<file path="src/rtl/uart_cfg.sv">
`timescale 1ns/1ps
// Configurable UART: a transmitter and an independent receiver on one clock.
// Data width, parity mode, stop-bit count and bit period are set by parameters.
//
// state    | meaning
// S_IDLE   | line idle; TX waits for start, RX waits for a low line
// S_START  | start bit (RX: half-bit wait, then false-start check)
// S_DATA   | payload bits, LSB first
// S_PARITY | parity bit (never entered when PARITY=0)
// S_STOP   | stop bit(s)
// S_BREAK  | RX only: framing error with the line still low; wait for high
module uart_cfg #(
  parameter int CLKS_PER_BIT = 16,
  parameter int DATA_BITS    = 8,
  parameter int PARITY       = 0,
  parameter int STOP_BITS    = 1
) (
  input  logic                 clock,
  input  logic                 reset,
  input  logic [DATA_BITS-1:0] send_data,
  input  logic                 start,
  output logic                 busy,
  output logic                 tx_out,
  input  logic                 rx_in,
  output logic [DATA_BITS-1:0] rx_data,
  output logic                 rx_done,
  output logic                 rx_fail,
  output logic                 rx_parity_err,
  output logic                 rx_frame_err
);

  localparam int CW = $clog2(CLKS_PER_BIT);
  localparam int BW = $clog2(DATA_BITS);

  localparam logic [CW-1:0] BIT_LAST  = CW'(CLKS_PER_BIT - 1);
  localparam logic [CW-1:0] HALF_LAST = CW'(CLKS_PER_BIT / 2 - 1);
  localparam logic [BW-1:0] DATA_LAST = BW'(DATA_BITS - 1);
  localparam logic          STOP_LAST = 1'(STOP_BITS - 1);
  localparam logic          ODD       = 1'(PARITY == 2);
  localparam bit            HAS_PAR   = (PARITY != 0);

  localparam logic [2:0] S_IDLE   = 3'd0;
  localparam logic [2:0] S_START  = 3'd1;
  localparam logic [2:0] S_DATA   = 3'd2;
  localparam logic [2:0] S_PARITY = 3'd3;
  localparam logic [2:0] S_STOP   = 3'd4;
  localparam logic [2:0] S_BREAK  = 3'd5;

  logic [2:0]           tx_state;
  logic [CW-1:0]        tx_cnt;
  logic [BW-1:0]        tx_bits;
  logic                 tx_stop;
  logic [DATA_BITS-1:0] tx_shift;
  logic                 tx_par;

  always_ff @(posedge clock) begin
    if (!reset) begin
      tx_state <= S_IDLE;
      tx_cnt   <= '0;
      tx_bits  <= '0;
      tx_stop  <= 1'b0;
      tx_shift <= '0;
      tx_par   <= 1'b0;
      tx_out   <= 1'b1;
      busy     <= 1'b0;
    end else begin
      case (tx_state)
        S_IDLE: begin
          if (start) begin
            tx_state <= S_START;
            tx_cnt   <= BIT_LAST;
            tx_shift <= send_data;
            tx_par   <= (^send_data) ^ ODD;
            tx_out   <= 1'b0;
            busy     <= 1'b1;
          end
        end
        S_START: begin
          if (tx_cnt == '0) begin
            tx_state <= S_DATA;
            tx_cnt   <= BIT_LAST;
            tx_bits  <= DATA_LAST;
            tx_out   <= tx_shift[0];
          end else begin
            tx_cnt <= tx_cnt - 1'b1;
          end
        end
        S_DATA: begin
          if (tx_cnt == '0) begin
            tx_cnt <= BIT_LAST;
            if (tx_bits == '0) begin
              if (HAS_PAR) begin
                tx_state <= S_PARITY;
                tx_out   <= tx_par;
              end else begin
                tx_state <= S_STOP;
                tx_stop  <= STOP_LAST;
                tx_out   <= 1'b1;
              end
            end else begin
              tx_bits  <= tx_bits - 1'b1;
              tx_shift <= tx_shift >> 1;
              tx_out   <= tx_shift[1];
            end
          end else begin
            tx_cnt <= tx_cnt - 1'b1;
          end
        end
        S_PARITY: begin
          if (tx_cnt == '0) begin
            tx_state <= S_STOP;
            tx_cnt   <= BIT_LAST;
            tx_stop  <= STOP_LAST;
            tx_out   <= 1'b1;
          end else begin
            tx_cnt <= tx_cnt - 1'b1;
          end
        end
        S_STOP: begin
          if (tx_cnt == '0) begin
            if (tx_stop == 1'b0) begin
              tx_state <= S_IDLE;
              busy     <= 1'b0;
            end else begin
              tx_stop <= 1'b0;
              tx_cnt  <= BIT_LAST;
            end
          end else begin
            tx_cnt <= tx_cnt - 1'b1;
          end
        end
        default: begin
          tx_state <= S_IDLE;
          tx_out   <= 1'b1;
          busy     <= 1'b0;
        end
      endcase
    end
  end

  // Synchroniser resets to the idle level so leaving reset never looks like a start bit.
  logic rx_s1, rx_s2;

  always_ff @(posedge clock) begin
    if (!reset) begin
      rx_s1 <= 1'b1;
      rx_s2 <= 1'b1;
    end else begin
      rx_s1 <= rx_in;
      rx_s2 <= rx_s1;
    end
  end

  logic [2:0]           rx_state;
  logic [CW-1:0]        rx_cnt;
  logic [BW-1:0]        rx_bits;
  logic                 rx_stop;
  logic [DATA_BITS-1:0] rx_shift;
  logic                 perr_acc;
  logic                 ferr_acc;

  always_ff @(posedge clock) begin
    if (!reset) begin
      rx_state      <= S_IDLE;
      rx_cnt        <= '0;
      rx_bits       <= '0;
      rx_stop       <= 1'b0;
      rx_shift      <= '0;
      perr_acc      <= 1'b0;
      ferr_acc      <= 1'b0;
      rx_data       <= '0;
      rx_done       <= 1'b0;
      rx_fail       <= 1'b0;
      rx_parity_err <= 1'b0;
      rx_frame_err  <= 1'b0;
    end else begin
      rx_done <= 1'b0;
      case (rx_state)
        S_IDLE: begin
          if (!rx_s2) begin
            rx_state <= S_START;
            rx_cnt   <= HALF_LAST;
          end
        end
        S_START: begin
          if (rx_cnt == '0) begin
            if (rx_s2) begin
              rx_state <= S_IDLE;
            end else begin
              rx_state <= S_DATA;
              rx_cnt   <= BIT_LAST;
              rx_bits  <= DATA_LAST;
              perr_acc <= 1'b0;
              ferr_acc <= 1'b0;
            end
          end else begin
            rx_cnt <= rx_cnt - 1'b1;
          end
        end
        S_DATA: begin
          if (rx_cnt == '0) begin
            rx_cnt   <= BIT_LAST;
            rx_shift <= {rx_s2, rx_shift[DATA_BITS-1:1]};
            if (rx_bits == '0) begin
              rx_state <= HAS_PAR ? S_PARITY : S_STOP;
              rx_stop  <= STOP_LAST;
            end else begin
              rx_bits <= rx_bits - 1'b1;
            end
          end else begin
            rx_cnt <= rx_cnt - 1'b1;
          end
        end
        S_PARITY: begin
          if (rx_cnt == '0) begin
            perr_acc <= rx_s2 ^ (^rx_shift) ^ ODD;
            rx_state <= S_STOP;
            rx_cnt   <= BIT_LAST;
          end else begin
            rx_cnt <= rx_cnt - 1'b1;
          end
        end
        S_STOP: begin
          if (rx_cnt == '0) begin
            if (rx_stop != 1'b0) begin
              rx_stop  <= 1'b0;
              rx_cnt   <= BIT_LAST;
              ferr_acc <= ferr_acc | ~rx_s2;
            end else begin
              rx_done       <= 1'b1;
              rx_data       <= rx_shift;
              rx_parity_err <= perr_acc;
              rx_frame_err  <= ferr_acc | ~rx_s2;
              rx_fail       <= perr_acc | ferr_acc | ~rx_s2;
              // A line still low here is a held break: report it once, then wait for idle.
              rx_state      <= rx_s2 ? S_IDLE : S_BREAK;
            end
          end else begin
            rx_cnt <= rx_cnt - 1'b1;
          end
        end
        S_BREAK: begin
          if (rx_s2) rx_state <= S_IDLE;
        end
        default: rx_state <= S_IDLE;
      endcase
    end
  end

endmodule

</file>
<file path="config.mk">
export PLATFORM = asap7
export DESIGN_NAME = uart_cfg
export DESIGN_NICKNAME = d
export VERILOG_FILES = /design/src/rtl/uart_cfg.sv
export SDC_FILE = /design/constraint.sdc
export NUM_CORES = 1
export LEC_CHECK = 0
export BUFFER_PORTS_ARGS = -buffer_cell BUFx2_ASAP7_75t_R
export CAP_MARGIN = 20
export CORE_MARGIN = 1
export CORE_UTILIZATION = 60
export CORNER = BC
export DETAILED_ROUTE_END_ITERATION = 8
export HOLD_SLACK_MARGIN = 2.0
export PLACE_DENSITY = 0.82
export SLEW_MARGIN = 25
export SYNTH_ARGS = -nofsm -noshare
export SYNTH_HDL_FRONTEND = slang
export SYNTH_SLANG_ARGS = --single-unit
</file>
<file path="constraint.sdc">
# times in ps, capacitances in fF
create_clock -name clock -period 230 [get_ports clock]
set_clock_uncertainty 15 [all_clocks]
set_input_delay 34.5 -clock clock [delete_from_list [all_inputs] [get_ports clock]]
set_output_delay 34.5 -clock clock [all_outputs]
set_load 10 [all_outputs]
</file>
# Word-level counts from Yosys, hierarchy flattened
# Cells that the tools add are included.
# op_classes
n_addsub	4
n_eq_ne	32
muxes	70
bitwise	8
n_reduce_logical	35
# op_table
operator	count
two-way mux 3 bit	23
two-way mux 4 bit	10
inequality test 2 bit, second input constant	19
AND reduction 4 bit	7
two-way mux 8 bit	3
two-way mux 1 bit	20
one-hot mux 3 bit (6 select lines)	1
one-hot mux 4 bit (4 select lines)	1
one-hot mux 8 bit (2 select lines)	1
one-hot mux 3 bit (5 select lines)	1
AND reduction 5 bit	3
nonzero test 2 bit	7
equality test 3 x 2 -> 1 bit, second input constant	4
zero test 3 bit	4
one-hot mux 3 bit (2 select lines)	2
one-hot mux 4 bit (3 select lines)	1
equality test 3 bit, second input constant	3
inequality test 3 bit, second input constant	3
AND reduction 3 bit	3
zero test 4 bit	2
one-hot mux 1 bit (2 select lines)	4
AND reduction 8 bit	1
parity 8 bit	1
subtractor 4 x 1 -> 4 bit, second input constant	2
15 further kinds	23
# totals
wordCells	170
regBits	56
output_inout_bits	14
in_bits	12

# Depth between registers and ports, before layout
# Gate-level depths: netlist of run 1.
# logic_depth
ltp_word	5
depth_mapped	7
mapped_depth_nobuf	5

# Worst setup path before layout of run 1
# No wires, ideal clock.
# synth_path
path_kind	reg-to-reg
start	register tx_cnt[0]
end	register tx_shift[4]
stages_incl_launch_ff	7
arrival_time_ps	168.9
path_slack_ps	30.9
setup_ps	15.2
t_required_ps	199.8
n_path_buf	1
period_less_slack_ps	199.1
path_cell_list	DFFHQNx1 > AND4x2 > AND3x1 > OAI21x1 > BUFx6f > NAND2x1 > OA211x2
# synth_via
elab_chain_cells	3
# synth_rtl
element	line	text
from (decl)	50	logic [CW-1:0] tx_cnt;
from (signal assigned)	85	tx_cnt <= tx_cnt - 1'b1;
from (signal assigned)	106	tx_cnt <= tx_cnt - 1'b1;
from (signal assigned)	116	tx_cnt <= tx_cnt - 1'b1;
zero test 4 bit	89	if (tx_cnt == '0) begin
inequality test 2 bit (no line)	--	
AND reduction 4 bit (no line)	--	
to (signal assigned)	72	tx_shift <= send_data;
to (signal assigned)	102	tx_shift <= tx_shift >> 1;
to (decl)	53	logic [DATA_BITS-1:0] tx_shift;
# No other way between the ends.
# A chain may end at the register's enable or synchronous reset.

# Final worst setup path of run 1
# layout_path
start	register tx_cnt[1]
end	register tx_shift[6]
# The elaborated chain is that of the path after synthesis.

==> metrics.txt, run 1 <==
maximum vdd drop 3.507 mV; Worst Hold Path EP rx_s2; CTS Buf Count 5; Setup TNS 0 ps; top cell type's share of synthesized area 38.22%; Antenna diodes 0; Setup Crit Path Kind flop to flop; RSZ-0062 raised after global routing no; CP Data Arrival Time 227 ps; relative slew slack 72.26%; Yosys reg bits 54; Synth warnings 1; pre-CTS setup slack 24.42 ps; placed cell areas 43.90 µm²; first-pass iteration count of the detailed router 4; mean routed wirelength per cell 1.517 µm; Unique masters post-synth 36; max-cap viol count 0; Mean Syn Cell Area 0.1237 µm²; max incr delay on CP 53 ps; maximum buffer depth of the clock tree 2; flop2flop setup slack 21 ps; P_leak 0.02986 µW; Post-CTS Setup Bufs 0; CP delay by family, top simple AND/OR/NAND/NOR gates; NumNets Final 370; initial core utilization 61.97%; post-route cell area 44.67 µm²; via-per-instance ratio 6.701; Post-CTS Resized 0; crit-path max FO 15; area of the multi-input gates 21.51 µm²; placed cell count 408; row cnt 30; period utilization 91.02%; Final HPWL DP 463.8 µm; H-Tree Depth 2; die width 10.29 µm; # clock sinks 54; Mapped Area 41.20 µm²; synthesis-to-layout area growth 8.422%; chip height 10.29 µm; r2r endpoint tx_shift[6]; Worst Hold Launch reset; # setup viols final 0; Fill cells 374; share of layout cells above drive strength 1 34.08%; IO Count 26; Max Clock Freq 4.777 GHz; root buffer cell BUFx2; die area 105.8 µm²; Reg-to-Reg Start tx_cnt[1]; pin count of the biggest net entering global routing 30; vias in the first global route 2655; post-synthesis cell count 333; Setup crit start kind flop; CORE AREA 66.48 µm²; HP Class input port to flop; CP Data Required Time 248 ps; # hold bufs at CTS 3; final WL 634 µm; Placer Congestion 0.5322; Final Slew Violations 0; clock tree from TritonCTS built; WHS 4.493 ps; Yosys top cell by area DFFHQNx1; Worst Path Buf+Inv 0; critical path cell sequence AND4x2 > AND3x1 > OAI21x1 > NAND2x1 > OA211x2; worst-skew pair later-pin latency 43 ps; Synth Net Count 345; clock-pin slew on the worst setup and hold paths 34 ps; capturing element type of the critical path flop; via count 2801; pwr/cell area 16110 nW/µm²; worst-case reg-to-reg path depth 5; grt total ovfl 0; Critical-path top delay cell DFFHQNx1; status finished clean; ranking of synthesized cells by area DFFHQNx1 38%, OA211x2 9.1%, NAND2x1 8.7%; non-filler instance count after layout 418; Hold Path Stages 3; post-route ant nets 0; number of remaining DRC errors 0; final setup margin 20.65 ps; GR Util All Layers 7.448%; minimum clock period 209.3 ps; Worst Tran Pin Value 88.78 ps; buffers added on ports 25; Final Hold Viols 0; DRT iter0 DRCs 49; first-pass GRT wire length 1.084 mm; register area share after synthesis 38.22%; register area 15.75 µm²
## cells by family (layout without fill, tap and decap cells)
| logic type | Yosys count | count (layout) | share of synthesized area [%] |
|---|---|---|---|
| DFF | 54 | 54 | 38.22 |
| AOI/OAI and AO/OA | 86 | 86 | 22.29 |
| xor gates and xnor gates | 8 | 8 | 3.114 |
| buffers and inverters | 68 | 93 | 9.590 |
| and+or+nand+nor | 117 | 117 | 26.79 |
## flip-flops by register name (all words and copies together) (netlist names), 3 cells and up
signal    cells
rx_shift      8
rx_state      3
tx_cnt        4
rx_data       8
tx_shift      8
tx_state      3
rx_bits       3
tx_bits       3
rx_cnt        4
## cell usage in the layout (no fill, tap or decap), types with 3 or more instances in the layout
cell type	count
AND2x2	4
AND3x1	16
AND4x1	9
AO21x1	21
AOI21x1	5
BUFx2	33
BUFx3	9
DFFHQNx1	54
INVx1	46
NAND2x1	41
NAND3x1	3
NOR2x1	14
OA211x2	32
OA21x2	19
OAI21x1	6
OR2x2	5
OR3x1	13
XNOR2x2	7
## final cells by class
class                   instances  area share [%]
clock buffers                   6           1.077
clock inverters                 1          0.1632
inverters                      48           4.798
multi-input cells             211           48.14
flip-flops and latches         54           35.25
well taps                      60           3.916
repair buffers                 38           6.658
## worst register-to-register path: stages, from the launching register on
cell and delay (ps):
DFFHQNx1 53, AND4x2 38, AND3x1 22, OAI21x1 33, NAND2x1 19, OA211x2 21
## how the worst max path moves through the flow
| stage | from | end | slack (ps) | depth (start not counted) |
|---|---|---|---|---|
| final | tx_cnt[1] | tx_shift[6] | 21 | 5 |
| after global routing | tx_cnt[1] | tx_shift[4] | 15 | 5 |
| after CTS | tx_cnt[1] | tx_shift[1] | 22 | 5 |
| after detailed placement | tx_cnt[1] | tx_shift[4] | 24 | 5 |
| after global placement | tx_cnt[1] | tx_shift[2] | 27 | 5 |
| after floorplan | tx_cnt[0] | tx_shift[4] | 31 | 6 |
## report_power, final
group	leakage [µW]	switching [µW]	internal (µW)	total, µW
clock	0.000353	108	42.9	151
combinational	0.0208	87.8	75.2	163
sequential	0.00874	22.9	382	405
total	0.0299	219	501	720
## cell usage after synthesis, drive strengths merged
library cell  number
OR3               14
OAI21              6
AO21              21
NAND2             42
XNOR2              7
OR2                5
NOR2              14
AO221              1
INV               48
XOR2               1
OR5                1
BUF               20
OR4                2
OA21              19
OA211             32
AND2               6
NAND3              3
AND3              17
AOI21              5
NOR3               1
AO32               1
AO22               1
AND5               1
AND4              11
DFFHQN            54
## routing by layer
metal  part of all wire [%]  wire length [µm]  track usage, %
M7                        0                 0               0
M6                        0                 0               0
M5                      2.5                16           2.064
M4                      4.4                28           1.684
M3                       51               321           15.62
M2                       42               266           16.62
## per-stage QoR
stage          utilization, %  power, µW
3_5_place_dp            66.03      580.8
4_1_cts                 67.19      723.1
5_1_grt                 67.19      740.0
6_report                67.19      719.7
3_3_place_gp            66.03      578.2
2_1_floorplan               -      564.1
Note: power is estimated with default switching activity, not from simulation.
==> inputs of run 2 (changes only) <==
--- a/config.mk
+++ b/config.mk
@@ -7,12 +7,14 @@
 export LEC_CHECK = 0
 export BUFFER_PORTS_ARGS = -buffer_cell BUFx2_ASAP7_75t_R
 export CAP_MARGIN = 20
+export CELL_PAD_IN_SITES_DETAIL_PLACEMENT = 1
+export CELL_PAD_IN_SITES_GLOBAL_PLACEMENT = 2
 export CORE_MARGIN = 1
-export CORE_UTILIZATION = 60
+export CORE_UTILIZATION = 39
 export CORNER = BC
 export DETAILED_ROUTE_END_ITERATION = 8
 export HOLD_SLACK_MARGIN = 2.0
-export PLACE_DENSITY = 0.82
+export PLACE_DENSITY_LB_ADDON = 0.1
 export SLEW_MARGIN = 25
 export SYNTH_ARGS = -nofsm -noshare
 export SYNTH_HDL_FRONTEND = slang
==> run 2 against run 1 <==
Compared with the run above: clock power is 14% higher; critical endpoint is now tx_shift[5]; via count is 1.2% lower; register-to-register slack hardly changed.
==> metrics.txt, run 2 (synthesis results as in run 1) <==
Worst Tran Pin Value 91.10 ps; H-Tree Depth 2; synthesis-to-layout area growth 11.18%; DRT iter0 DRCs 82; Setup Crit Path Kind flop to flop; buffers added on ports 25; most frequent cells in the layout 54 x DFFHQNx1, 46 x INVx1, 41 x NAND2x1; period utilization 90.61%; HP Class input port to flop; Max Clock Freq 4.798 GHz; worst-skew pair later-pin latency 45 ps; minimum clock period 208.4 ps; Worst Hold Launch send_data[3]; crit path launch tx_cnt[1]; commonest non-fill, non-tap cell in the layout DFFHQNx1; CTS Buf Count 5; Post-CTS Setup Bufs 0; via-per-instance ratio 6.330; placed cell areas 44.43 µm²; NumNets Final 374; Final HPWL DP 507.6 µm; via count 2766; status finished clean; relative slew slack 71.53%; number of remaining DRC errors 0; GR Util All Layers 6.269%; placed cell count 422; first-pass iteration count of the detailed router 2; CP Data Arrival Time 229 ps; final WL 713 µm; final setup margin 21.60 ps; vias in the first global route 2799; clock tree from TritonCTS built; maximum vdd drop 4.399 mV; Reg-to-Reg Start tx_cnt[1]; # clock sinks 54; # setup viols final 0; maximum buffer depth of the clock tree 2; clock-pin slew on the worst setup and hold paths 39 ps; max-cap viol count 0; post-route cell area 45.81 µm²; die width 12.28 µm; Post-CTS Resized 0; CP Data Required Time 250 ps; P_leak 0.03043 µW; die area 150.7 µm²; Antenna diodes 0; non-filler instance count after layout 437; mean routed wirelength per cell 1.632 µm; CORE AREA 102.0 µm²; RSZ-0062 raised after global routing no; grt total ovfl 0; WHS 4.659 ps; Final Slew Violations 0; Setup crit start kind flop; Setup TNS 0 ps; row cnt 37; initial core utilization 40.41%; crit-path max FO 15; pin count of the biggest net entering global routing 54; largest registers rx_data (8), rx_shift (8), tx_shift (8); chip height 12.28 µm; pre-CTS setup slack 24.55 ps; pwr/cell area 16220 nW/µm²; post-route ant nets 0; Final Hold Viols 0; capturing element type of the critical path flop; Placer Congestion 0.5126; first-pass GRT wire length 1.252 mm; share of layout cells above drive strength 1 34.99%; root buffer cell BUFx2; IO Count 26
## run 2: changes by cell type in the layout (fill, tap and decap cells not counted), sizes merged
cell and change:
BUF +4, CKINVDC +1
## run 2: layer usage
metal  vias up  track usage, %  routed length, µm
M1        1178               -                  -
M2        1492           14.30                307
M3          71           12.93                358
M4          25           1.569                 25
M5           0           1.649                 22
M6           0               0                  0
M7           -               0                  0
## run 2: worst max-delay path, cell delays in order, from the launching register on
cell      delay, ps
DFFHQNx1         53
AND4x2           38
AND3x1           21
OAI21x1          32
NAND2x1          16
OA211x2          21
## run 2: layout make-up
class / count / area [µm²]
fill: 696 / 56.15
multi-input combinational: 211 / 21.51
sequential: 54 / 15.75
timing repair buffer: 42 / 3.383
tap: 74 / 2.158
inverter: 48 / 2.143
clock buffer: 6 / 0.4811
clock inverter: 2 / 0.3937
## run 2: final timing paths
kind | endpoint | slack [ps] | cells past startpoint
worst max register to register | tx_shift[5] | 22 | 5
worst min-delay path | tx_shift[3] | 5 | 3
worst max-delay path | tx_shift[5] | 22 | 5
worst min register to register | rx_s2 | 18 | 1
## run 2: timing repair
item,in CTS,in global routing
hold buffers,4,3
hold endpoints to repair,2,3
endpoints found under the setup margin,0,0
## run 2: power by group
part	switching [µW]	internal, µW
clock	124	48.0
combinational	89.3	76.5
sequential	22.1	383
## run 2: per-stage QoR
step                power (µW)  util, %
global placement         581.5    43.57
finish                   742.8    44.93
detailed placement       582.4    43.57
global route             768.6    44.93
CTS                      748.1    44.72
floorplan                564.1        -
